## config.mk

```make
export PLATFORM = asap7
export DESIGN_NAME = core_mem_arbiter
export DESIGN_NICKNAME = d
export VERILOG_FILES = /design/src/rtl/core_mem_arbiter_pkg.sv /design/src/rtl/core_mem_arbiter_tag_fifo.sv /design/src/rtl/core_mem_arbiter.sv
export SDC_FILE = /design/constraint.sdc
export NUM_CORES = 1
export LEC_CHECK = 0
export BUFFER_PORTS_ARGS = -buffer_cell BUFx2_ASAP7_75t_R
export CAP_MARGIN = 10
export CELL_PAD_IN_SITES_DETAIL_PLACEMENT = 0
export CELL_PAD_IN_SITES_GLOBAL_PLACEMENT = 2
export CORE_MARGIN = 0.75
export CORE_UTILIZATION = 16
export CORNER = TC
export CTS_CLUSTER_SIZE = 8
export DETAILED_ROUTE_END_ITERATION = 12
export GPL_ROUTABILITY_DRIVEN = 1
export PLACE_DENSITY_LB_ADDON = 0.25
export REMOVE_ABC_BUFFERS = 1
export SLEW_MARGIN = 10
export SYNTH_ARGS = -nofsm -noshare
export SYNTH_HDL_FRONTEND = slang
export SYNTH_SLANG_ARGS = --single-unit
```

## constraint.sdc

```tcl
# times in ps, capacitances in fF
create_clock -name clk -period 270 [get_ports clk]
set_clock_uncertainty 10 [all_clocks]
set_input_delay 40.5 -clock clk [delete_from_list [all_inputs] [get_ports clk]]
set_output_delay 40.5 -clock clk [all_outputs]
set_load 0.5 [all_outputs]
```

## src/rtl/core_mem_arbiter_pkg.sv

```systemverilog
`default_nettype none
// ============================================================================
//  Module  : MemArbPkg
//  Purpose : Shared width helpers for the N-port memory arbiter and its
//            tag FIFO.
//  Revision: 1.0  initial release
// ============================================================================
package MemArbPkg;

  localparam int unsigned c_byte_w = 8;

  // Ceiling log2; clog2(1) = 0.
  function automatic int unsigned clog2(input int unsigned n);
    int unsigned r;
    r = 0;
    while ((32'd1 << r) < n) r = r + 1;
    return r;
  endfunction

  // Index width that never collapses to zero bits, so that a single port or
  // a depth-1 FIFO still has a legal one-bit index.
  function automatic int unsigned idx_w(input int unsigned n);
    return (clog2(n) < 1) ? 1 : clog2(n);
  endfunction

  // Byte-mask width for a given data width.
  function automatic int unsigned wmask_w(input int unsigned data_w);
    return data_w / c_byte_w;
  endfunction

endpackage
`default_nettype wire

```

## src/rtl/core_mem_arbiter_tag_fifo.sv

```systemverilog
`default_nettype none
// ============================================================================
//  Module  : arb_tag_fifo
//  Purpose : Small in-order FIFO holding the port index of each in-flight
//            memory request. A pop and a push in the same cycle are accepted
//            even when full, leaving the count unchanged.
//  Revision: 1.0  initial release
// ============================================================================
module arb_tag_fifo
  import MemArbPkg::*;
#(
  parameter int unsigned DEPTH = 4,
  parameter int unsigned W     = 1
) (
  input  logic         clk,
  input  logic         reset,
  input  logic         push,
  input  logic         pop,
  input  logic [W-1:0] din,
  output logic         full,
  output logic         empty,
  output logic [W-1:0] head
);

  localparam int unsigned PTR_W = idx_w(DEPTH);
  localparam int unsigned CNT_W = clog2(DEPTH) + 1;

  typedef logic [PTR_W-1:0] ptr_t;

  logic [W-1:0]     r_mem [DEPTH];
  ptr_t             r_wr_ptr;
  ptr_t             r_rd_ptr;
  logic [CNT_W-1:0] r_count;
  logic             w_do_push;
  logic             w_do_pop;

  // Pointers wrap at DEPTH rather than at a power of the pointer width.
  function automatic ptr_t ptr_inc(input ptr_t p);
    return (p == ptr_t'(DEPTH - 1)) ? '0 : p + ptr_t'(1);
  endfunction

  assign full      = (r_count == CNT_W'(DEPTH));
  assign empty     = (r_count == '0);
  assign head      = r_mem[r_rd_ptr];
  assign w_do_pop  = pop && !empty;
  assign w_do_push = push && (!full || w_do_pop);

  // Tag storage; contents are meaningless while the count says empty.
  always_ff @(posedge clk) begin
    if (w_do_push) r_mem[r_wr_ptr] <= din;
  end

  // Pointer and occupancy bookkeeping, flushed on reset.
  always_ff @(posedge clk) begin
    if (reset) begin
      r_wr_ptr <= '0;
      r_rd_ptr <= '0;
      r_count  <= '0;
    end else begin
      if (w_do_push) r_wr_ptr <= ptr_inc(r_wr_ptr);
      if (w_do_pop)  r_rd_ptr <= ptr_inc(r_rd_ptr);
      case ({w_do_push, w_do_pop})
        2'b10:   r_count <= r_count + CNT_W'(1);
        2'b01:   r_count <= r_count - CNT_W'(1);
        default: r_count <= r_count;
      endcase
    end
  end

endmodule
`default_nettype wire

```

## src/rtl/core_mem_arbiter.sv

```systemverilog
`default_nettype none
// ============================================================================
//  Module  : core_mem_arbiter
//  Purpose : Round-robin arbiter sharing one memory port among NUM_PORTS
//            requesters. The grant is held while memory stalls, and responses
//            are routed back in order through a tag FIFO.
//  Revision: 1.0  initial release
// ============================================================================
module core_mem_arbiter
  import MemArbPkg::*;
#(
  parameter int unsigned NUM_PORTS       = 2,
  parameter int unsigned ADDR_W          = 32,
  parameter int unsigned DATA_W          = 32,
  parameter int unsigned MAX_OUTSTANDING = 4
) (
  input  logic                                 clk,
  input  logic                                 reset,
  input  logic [NUM_PORTS-1:0]                 p_req_valid,
  output logic [NUM_PORTS-1:0]                 p_req_ready,
  input  logic [NUM_PORTS*ADDR_W-1:0]          p_req_addr,
  input  logic [NUM_PORTS-1:0]                 p_req_we,
  input  logic [NUM_PORTS*DATA_W-1:0]          p_req_wdata,
  input  logic [NUM_PORTS*wmask_w(DATA_W)-1:0] p_req_wmask,
  output logic [NUM_PORTS-1:0]                 p_resp_valid,
  output logic [DATA_W-1:0]                    p_resp_rdata,
  output logic                                 m_req_valid,
  input  logic                                 m_req_ready,
  output logic [ADDR_W-1:0]                    m_req_addr,
  output logic                                 m_req_we,
  output logic [DATA_W-1:0]                    m_req_wdata,
  output logic [wmask_w(DATA_W)-1:0]           m_req_wmask,
  input  logic                                 m_resp_valid,
  input  logic [DATA_W-1:0]                    m_resp_rdata,
  output logic                                 err
);

  localparam int unsigned IDX_W = idx_w(NUM_PORTS);
  localparam int unsigned WM_W  = wmask_w(DATA_W);

  typedef logic [IDX_W-1:0] port_idx_t;

  localparam port_idx_t c_last_port = port_idx_t'(NUM_PORTS - 1);

  port_idx_t   r_rr_ptr;
  port_idx_t   r_lock_port;
  logic        r_lock;
  logic        r_err;

  port_idx_t   w_grant;
  logic        w_grant_valid;
  int unsigned w_cand;
  port_idx_t   w_rr_next;
  logic        w_full;
  logic        w_empty;
  port_idx_t   w_head;
  logic        w_full_block;
  logic        w_hs;
  logic        w_pop;

  // Grant selection: a locked port keeps the grant, otherwise the first
  // requester at or after the round-robin pointer wins.
  always_comb begin
    w_grant       = r_rr_ptr;
    w_grant_valid = 1'b0;
    w_cand        = 0;
    if (r_lock) begin
      w_grant       = r_lock_port;
      w_grant_valid = p_req_valid[r_lock_port];
    end else begin
      for (int unsigned off = 0; off < NUM_PORTS; off++) begin
        w_cand = int'(r_rr_ptr) + off;
        if (w_cand >= NUM_PORTS) w_cand = w_cand - NUM_PORTS;
        if (!w_grant_valid && p_req_valid[port_idx_t'(w_cand)]) begin
          w_grant       = port_idx_t'(w_cand);
          w_grant_valid = 1'b1;
        end
      end
    end
  end

  // A same-cycle response frees a slot, so a full FIFO only blocks when no
  // pop is coming.
  assign w_full_block = w_full && !m_resp_valid;
  assign m_req_valid  = w_grant_valid && !w_full_block && !reset;
  assign w_hs         = m_req_valid && m_req_ready;
  assign w_pop        = m_resp_valid && !w_empty && !reset;
  assign w_rr_next    = (w_grant == c_last_port) ? '0 : w_grant + port_idx_t'(1);

  assign m_req_addr   = p_req_addr[w_grant*ADDR_W +: ADDR_W];
  assign m_req_we     = p_req_we[w_grant];
  assign m_req_wdata  = p_req_wdata[w_grant*DATA_W +: DATA_W];
  assign m_req_wmask  = p_req_wmask[w_grant*WM_W +: WM_W];
  assign p_resp_rdata = m_resp_rdata;
  assign err          = r_err;

  // Per-port strobes: ready to the granted port on handshake, response to the
  // port at the head of the tag FIFO.
  always_comb begin
    p_req_ready  = '0;
    p_resp_valid = '0;
    for (int unsigned i = 0; i < NUM_PORTS; i++) begin
      p_req_ready[i]  = w_hs && (w_grant == port_idx_t'(i));
      p_resp_valid[i] = w_pop && (w_head == port_idx_t'(i));
    end
  end

  // Round-robin pointer and stall lock.
  always_ff @(posedge clk) begin
    if (reset) begin
      r_rr_ptr    <= '0;
      r_lock      <= 1'b0;
      r_lock_port <= '0;
    end else if (w_hs) begin
      r_rr_ptr <= w_rr_next;
      r_lock   <= 1'b0;
    end else if (m_req_valid) begin
      r_lock      <= 1'b1;
      r_lock_port <= w_grant;
    end
  end

  // Sticky error for a response with nothing outstanding.
  always_ff @(posedge clk) begin
    if (reset) begin
      r_err <= 1'b0;
    end else if (m_resp_valid && w_empty) begin
      r_err <= 1'b1;
    end
  end

  arb_tag_fifo #(
    .DEPTH (MAX_OUTSTANDING),
    .W     (IDX_W)
  ) u_tag_fifo (
    .clk   (clk),
    .reset (reset),
    .push  (w_hs),
    .pop   (w_pop),
    .din   (w_grant),
    .full  (w_full),
    .empty (w_empty),
    .head  (w_head)
  );

endmodule
`default_nettype wire

```

* Word-level counts from Yosys, hierarchy flattened *
Memory sizes are Yosys's and may differ from the RTL's. A register that Yosys moved wholly into a read port is not among the register bits.
Index checks and enable logic that the tools add are counted.

operators by class
  add/sub/neg operators = 8
  magnitude comparators = 6
  equality and inequality tests = 5
  shift-type cells = 3
  muxes and demuxes = 27
  bitwise logic cells = 3
  reduce and logical (&&, ||, !) cells = 25

operator list
  cell                                                 count
  variable part select 64 x 7 -> 32 bit                2
  2-to-1 mux 1 bit                                     22
  logical AND 1 bit                                    14
  < comparator 1 x 2 -> 1 bit, second input constant   4
  2-to-1 mux 2 bit                                     4
  variable part select 8 x 4 -> 4 bit                  1
  equality test 2 bit, second input constant           3
  zero test 1 bit                                      6
  one-hot mux 3 bit (2 select lines)                   1
  adder 2 x 1 -> 2 bit, second input constant          2
  adder 3 x 1 -> 3 bit, second input constant          1
  equality test 3 bit, second input constant           1
  zero test 3 bit                                      1
  NOT 1 bit                                            3
  subtractor 3 x 1 -> 3 bit, second input constant     1
  adder 1 x 1 -> 2 bit, second input constant          1
  equality test 2 x 1 -> 1 bit, second input constant  1
  >= comparator 1 x 2 -> 1 bit, second input constant  1
  >= comparator 2 bit, second input constant           1
  AND reduction 2 bit                                  1
  nonzero test 2 bit                                   1
  OR reduction 2 bit                                   1
  subtractor 1 bit, second input constant              2
  adder 1 bit, second input constant                   1
  logical OR 1 bit                                     1

storage, ports and cells
  register bits after elaboration = 11
  RAM bits = 4
  output and inout bits = 107
  logic and storage cells = 85
  memories = 1

memory list
  name              depth  bits a word  read ports  clocked after memory_dff  wr ports  line                             source
  u_tag_fifo.r_mem  4      1            1           1                         1         core_mem_arbiter_tag_fifo.sv:30  logic [W-1:0] r_mem [DEPTH];

* Longest topological paths before layout *
  depth in word-level cells = 17
  depth in mapped cells = 6

* Modules after synthesis *
From an unflattened synthesis, not the netlist that was laid out.

second synthesis, totals
  cells, all modules = 314
  area total of the unflattened synthesis = 32.703 um^2

by module, submodules not included
  module            instances  cells an instance  area an instance (um^2)
  core_mem_arbiter  1          234                22.628
  arb_tag_fifo      1          80                 10.075

* Least setup slack after synthesis *
OpenSTA, ideal clock, no wires.

  path kind = register to output
  start = register r_lock
  end = output port p_req_ready[0]
  data arrival time = 211.5 ps
  data required time = 219.5 ps
  setup slack = 8.0 ps
  stages on the path, launching flop included = 7
  cell sequence = DFFHQNx1 INVx1 AND2x2 AO21x1 BUFx2 BUFx2 AND2x2

between the ends
  cells in the longest elaborated chain, start to end = 5
  elaborated cells between the ends (all ways) = 7

ends and longest elaborated chain
  element                         line                     source
  from (decl)                     core_mem_arbiter.sv:47   logic r_lock;
  from (signal assigned)          core_mem_arbiter.sv:112  r_lock <= 1'b0;
  from (signal assigned)          core_mem_arbiter.sv:116  r_lock <= 1'b0;
  from (signal assigned)          core_mem_arbiter.sv:118  r_lock <= 1'b1;
  2-to-1 mux 1 bit                core_mem_arbiter.sv:67   if (r_lock) begin
  logical AND 1 bit (2 in a row)  core_mem_arbiter.sv:85   assign m_req_valid = w_grant_valid && !w_full_block && !reset;
  logical AND 1 bit               core_mem_arbiter.sv:86   assign w_hs = m_req_valid && m_req_ready;
  logical AND 1 bit (*)           core_mem_arbiter.sv:103  p_req_ready[i] = w_hs && (w_grant == port_idx_t'(i));
  to (decl)                       core_mem_arbiter.sv:20   output logic [NUM_PORTS-1:0] p_req_ready,

Mark *: on every way between the ends. The rest lies on a longest branch, timed or not.

* Final worst setup path *
  start = register r_lock
  end = output port m_req_wdata[17]

between the ends
  cells in the longest elaborated chain, start to end = 2

ends and longest elaborated chain
  element                                line                    source
  2-to-1 mux 1 bit                       core_mem_arbiter.sv:67
  variable part select 64 x 7 -> 32 bit  core_mem_arbiter.sv:92  assign m_req_wdata = p_req_wdata[w_grant*DATA_W +: DATA_W];
  to (decl)                              core_mem_arbiter.sv:31  output logic [DATA_W-1:0] m_req_wdata,

Every way passes these cells.

==> results list <==
- The hold violation count in the final report came to 0.
- Setup slack of the critical path after layout: -54.8 ps
- Post-layout net count: slightly below 700
* Largest family of logic cells by synthesized area: simple AND/OR/NAND/NOR gates
* Average wire per cell in the routed design: about 2.2 um
- In this run the tightest slew margin relative to its limit is 83.8%.
- The repair_antennas step left the layout with diodes totalling 0.
* Count of placed standard cells in the final layout, fillers left out: approximately 600
- Primary FF master, synth: DFFHQNx1_ASAP7_75t_R
- Global routing usage summed across all routing layers: 6.62%
* Violations in the final reports: negative setup slack
- Total of max-cap violations: 0
- Total DRC errors in the routed layout: 0
- The synthesized netlist devotes less than 1% of its cell area to adder and majority cells.
- Unrepaired setup endpoints after global routing: yes
- Synth-to-Final Area Change: 69.1%
* ANT nets after route: 0
- The run finished, with violations left.
- Data arrival time of the critical path: about 270 ps
* Wire length reported by the detailed router: between 1000 and 1500 um
- Wire length of the first global-routing pass: approximately 1900 um
* Master cell of the clock root buffer: BUFx4_ASAP7_75t_R
- Num ports: 283
- Pwr dens: 8520 nW/um^2
* Average vias per placed instance: roughly 5.7
- Clock sink count: 17
- TritonCTS built the clock tree.
* Xor/xnor cell area share of the yosys netlist: around 1.6%
* Via count: between 3000 and 4000
- In this run the static leakage power is roughly 47 nW.
* Data required time at the worst endpoint: between 200 and 250 ps
- CTS clock-pin slew for the worst setup and hold paths: 20 ps
- In the finished design, the share of the clock period the worst path needs comes to 120%.
- Simple-gate portion of the synthesized area: between 30% and 40%
* Maximum fanout along the worst path: 13
* Pre-antenna DRT Iters: 4
- Global placement routability congestion: 0.561
- In this run, placement finished with an instance count of 574.
* Number of buffers created by CTS: 3
- In this run the number of H-tree levels came out at 1.
- Largest net degree at the start of global routing: 32
* Power Total: roughly 420 uW
- Compound-cell area share of the yosys netlist: around 31%
- Across the VDD grid, the largest voltage drop is roughly 1.9 mV.
- Yosys Warn Count: 1
- Synthesis inferred 17 register bits.
* Total half-perimeter wirelength after legalization and detailed placement: between 1000 and 1500 um
- Pre-CTS worst setup slack: -8.73 ps
- Maximum buffer depth of the clock tree: 2
- Starting density of the core: 16.4%
- The die covers 226 sq um.
* Port buffer count: between 200 and 250
- In this run the worst hold path is classified as input pin to register.
* Syn avg cell area: between 0.1 and 0.15 sq um
- Combined area of all synthesized cells: between 20 and 30 sq um
- Share of layout cells above drive strength 1: a little over two thirds
- Horizontal extent of the die: roughly 15 um
- Total grt overflow: 0
- STA classifies the critical path endpoint as an output pin.
- The smallest clock period supported by the final layout is computed as 325 ps.
* Die height: between 15 and 20 um
- Row count: 49
- Unique cell type count in the Yosys netlist: 26
- Derived from the worst setup path, the maximum achievable clock frequency is between 3000 and 4000 MHz.
- Of the synthesized area, sequential elements account for between 15 and 20%.
* Iter 0 DRT Violations: 22
- The worst setup path is of the register to output pin kind.
* Setup Viol. Count Final: 74
* Later-pin clock latency in the skew report: around 50 ps
- Via count of the first global-routing pass: around 3300
* Number of max-slew violations in the final report: 0
- Syn Inst Count: 292
* Worst-Margin Slew: a little over 50 ps
- Area of the core: roughly 180 sq um
- Startpoint types: register
- Counting flops with an async set or reset pin after synthesis yields a share of 0%.
==> cell usage in the layout, fill, tap and decap left out, types with 2 or more instances in the layout <==
cell / count
AND2x2_ASAP7_75t_R: 73
AND2x4_ASAP7_75t_R: 7
AND3x1_ASAP7_75t_R: 4
AND4x1_ASAP7_75t_R: 5
AO21x1_ASAP7_75t_R: 75
AO21x2_ASAP7_75t_R: 2
AOI211x1_ASAP7_75t_R: 2
AOI21x1_ASAP7_75t_R: 3
AOI221x1_ASAP7_75t_R: 2
BUFx12f_ASAP7_75t_R: 2
BUFx2_ASAP7_75t_R: 209
BUFx3_ASAP7_75t_R: 33
BUFx4_ASAP7_75t_R: 3
BUFx6f_ASAP7_75t_R: 11
DFFHQNx1_ASAP7_75t_R: 17
INVx1_ASAP7_75t_R: 15
NAND2x1_ASAP7_75t_R: 5
NOR2x1_ASAP7_75t_R: 4
OA211x2_ASAP7_75t_R: 4
OAI21x1_ASAP7_75t_R: 2
OR3x1_ASAP7_75t_R: 9
OR4x1_ASAP7_75t_R: 3
XNOR2x2_ASAP7_75t_R: 2
==> Yosys cell counts (all sizes together) (2+ instances only) <==
| master | instances | share of area (%) |
|---|---|---|
| AND2 | 80 | 24 |
| AND3 | 5 | 1.5 |
| AND4 | 5 | 1.7 |
| AO21 | 77 | 23 |
| AOI21 | 3 | 1.2 |
| AOI211 | 2 | 1.2 |
| AOI221 | 2 | 1.4 |
| BUF | 51 | 13 |
| DFFHQN | 17 | 17 |
| INV | 16 | 2.4 |
| NAND2 | 5 | 1.5 |
| NOR2 | 4 | 1.2 |
| OA211 | 4 | 1.6 |
| OAI21 | 2 | 0.80 |
| OR3 | 9 | 2.7 |
| OR4 | 3 | 1.0 |
| XNOR2 | 2 | 1.1 |
==> metrics by stage <==
stage | TNS, ps | area [sq um] | util (%) | hold slack [ps]
2_1_floorplan | -8576 | 25.4 | - | 26.2
3_3_place_gp | -308 | 45.9 | 25.7 | 44.6
3_5_place_dp | -301 | 45.9 | 25.7 | 44.4
4_1_cts | -3601 | 48.8 | 27.3 | 14.8
5_1_grt | -4341 | 49.6 | 27.7 | 15.6
6_report | -3598 | 49.6 | 27.7 | 16.0
==> cells by family after synthesis <==
| group | after synthesis |
|---|---|
| AO/OA/AOI/OAI | 93 |
| XOR/XNOR | 3 |
| adder cells (fa/ha/maj) | 1 |
| buffers and inverters | 67 |
| flip-flops | 17 |
| AND/OR/NAND/NOR | 111 |
==> path summary, 6_finish.rpt <==
kind	slack, ps	cells past startpoint	startpoint	end
worst max-delay path	-55	8	r_lock	m_req_wdata[17]
worst min register to register	44	1	u_tag_fifo.r_mem[0]	u_tag_fifo.r_mem[0]
worst min-delay path	16	3	reset	r_rr_ptr
worst max register to register	6	9	r_lock_port	u_tag_fifo.r_count[1]
==> cell type report <==
| class | instances | area (sq um) |
|---|---|---|
| fill | 900 | 129 |
| timing repair buffer | 255 | 20.3 |
| sequential | 17 | 4.96 |
| clock buffer | 4 | 0.510 |
| inverter | 16 | 0.729 |
| tap | 98 | 2.86 |
| multi-input combinational | 209 | 20.3 |
==> worst max-delay path: stages (launching register included) <==
cell	delay, ps
DFFHQNx1_ASAP7_75t_R	57
INVx1_ASAP7_75t_R	15
AND2x2_ASAP7_75t_R	24
AOI21x1_ASAP7_75t_R	11
BUFx6f_ASAP7_75t_R	24
BUFx12f_ASAP7_75t_R	21
AND2x2_ASAP7_75t_R	23
AO21x1_ASAP7_75t_R	23
BUFx2_ASAP7_75t_R	20
==> timing repair <==
| item | CTS | global route |
|---|---|---|
| setup endpoints to repair | 74 | 77 |
| setup buffers | 12 | 6 |
| gates cloned | 2 | 1 |
| gates resized for setup | 27 | 7 |
| hold buffers | 1 | 0 |
| pin swaps | 2 | 5 |
| hold endpoints to repair | 1 | 0 |
==> report_power, final <==
part           internal [mW]  switching (mW)
combinational          0.169          0.0992
sequential            0.0875         0.00685
clock                 0.0356          0.0245
==> per-layer routing <==
layer / routed length, um / part of all wire [%] / up-vias / GRT usage [%]
M2: 460 / 35 / 1604 / 13.7
M7: 0 / 0 / - / 0
M3: 485 / 37 / 270 / 10.9
M1: - / - / 1366 / -
M4: 242 / 18 / 108 / 4.68
M6: 45 / 3.4 / 2 / 2.47
M5: 84 / 6.4 / 36 / 2.13
Note: power is estimated with default switching activity, not from simulation.
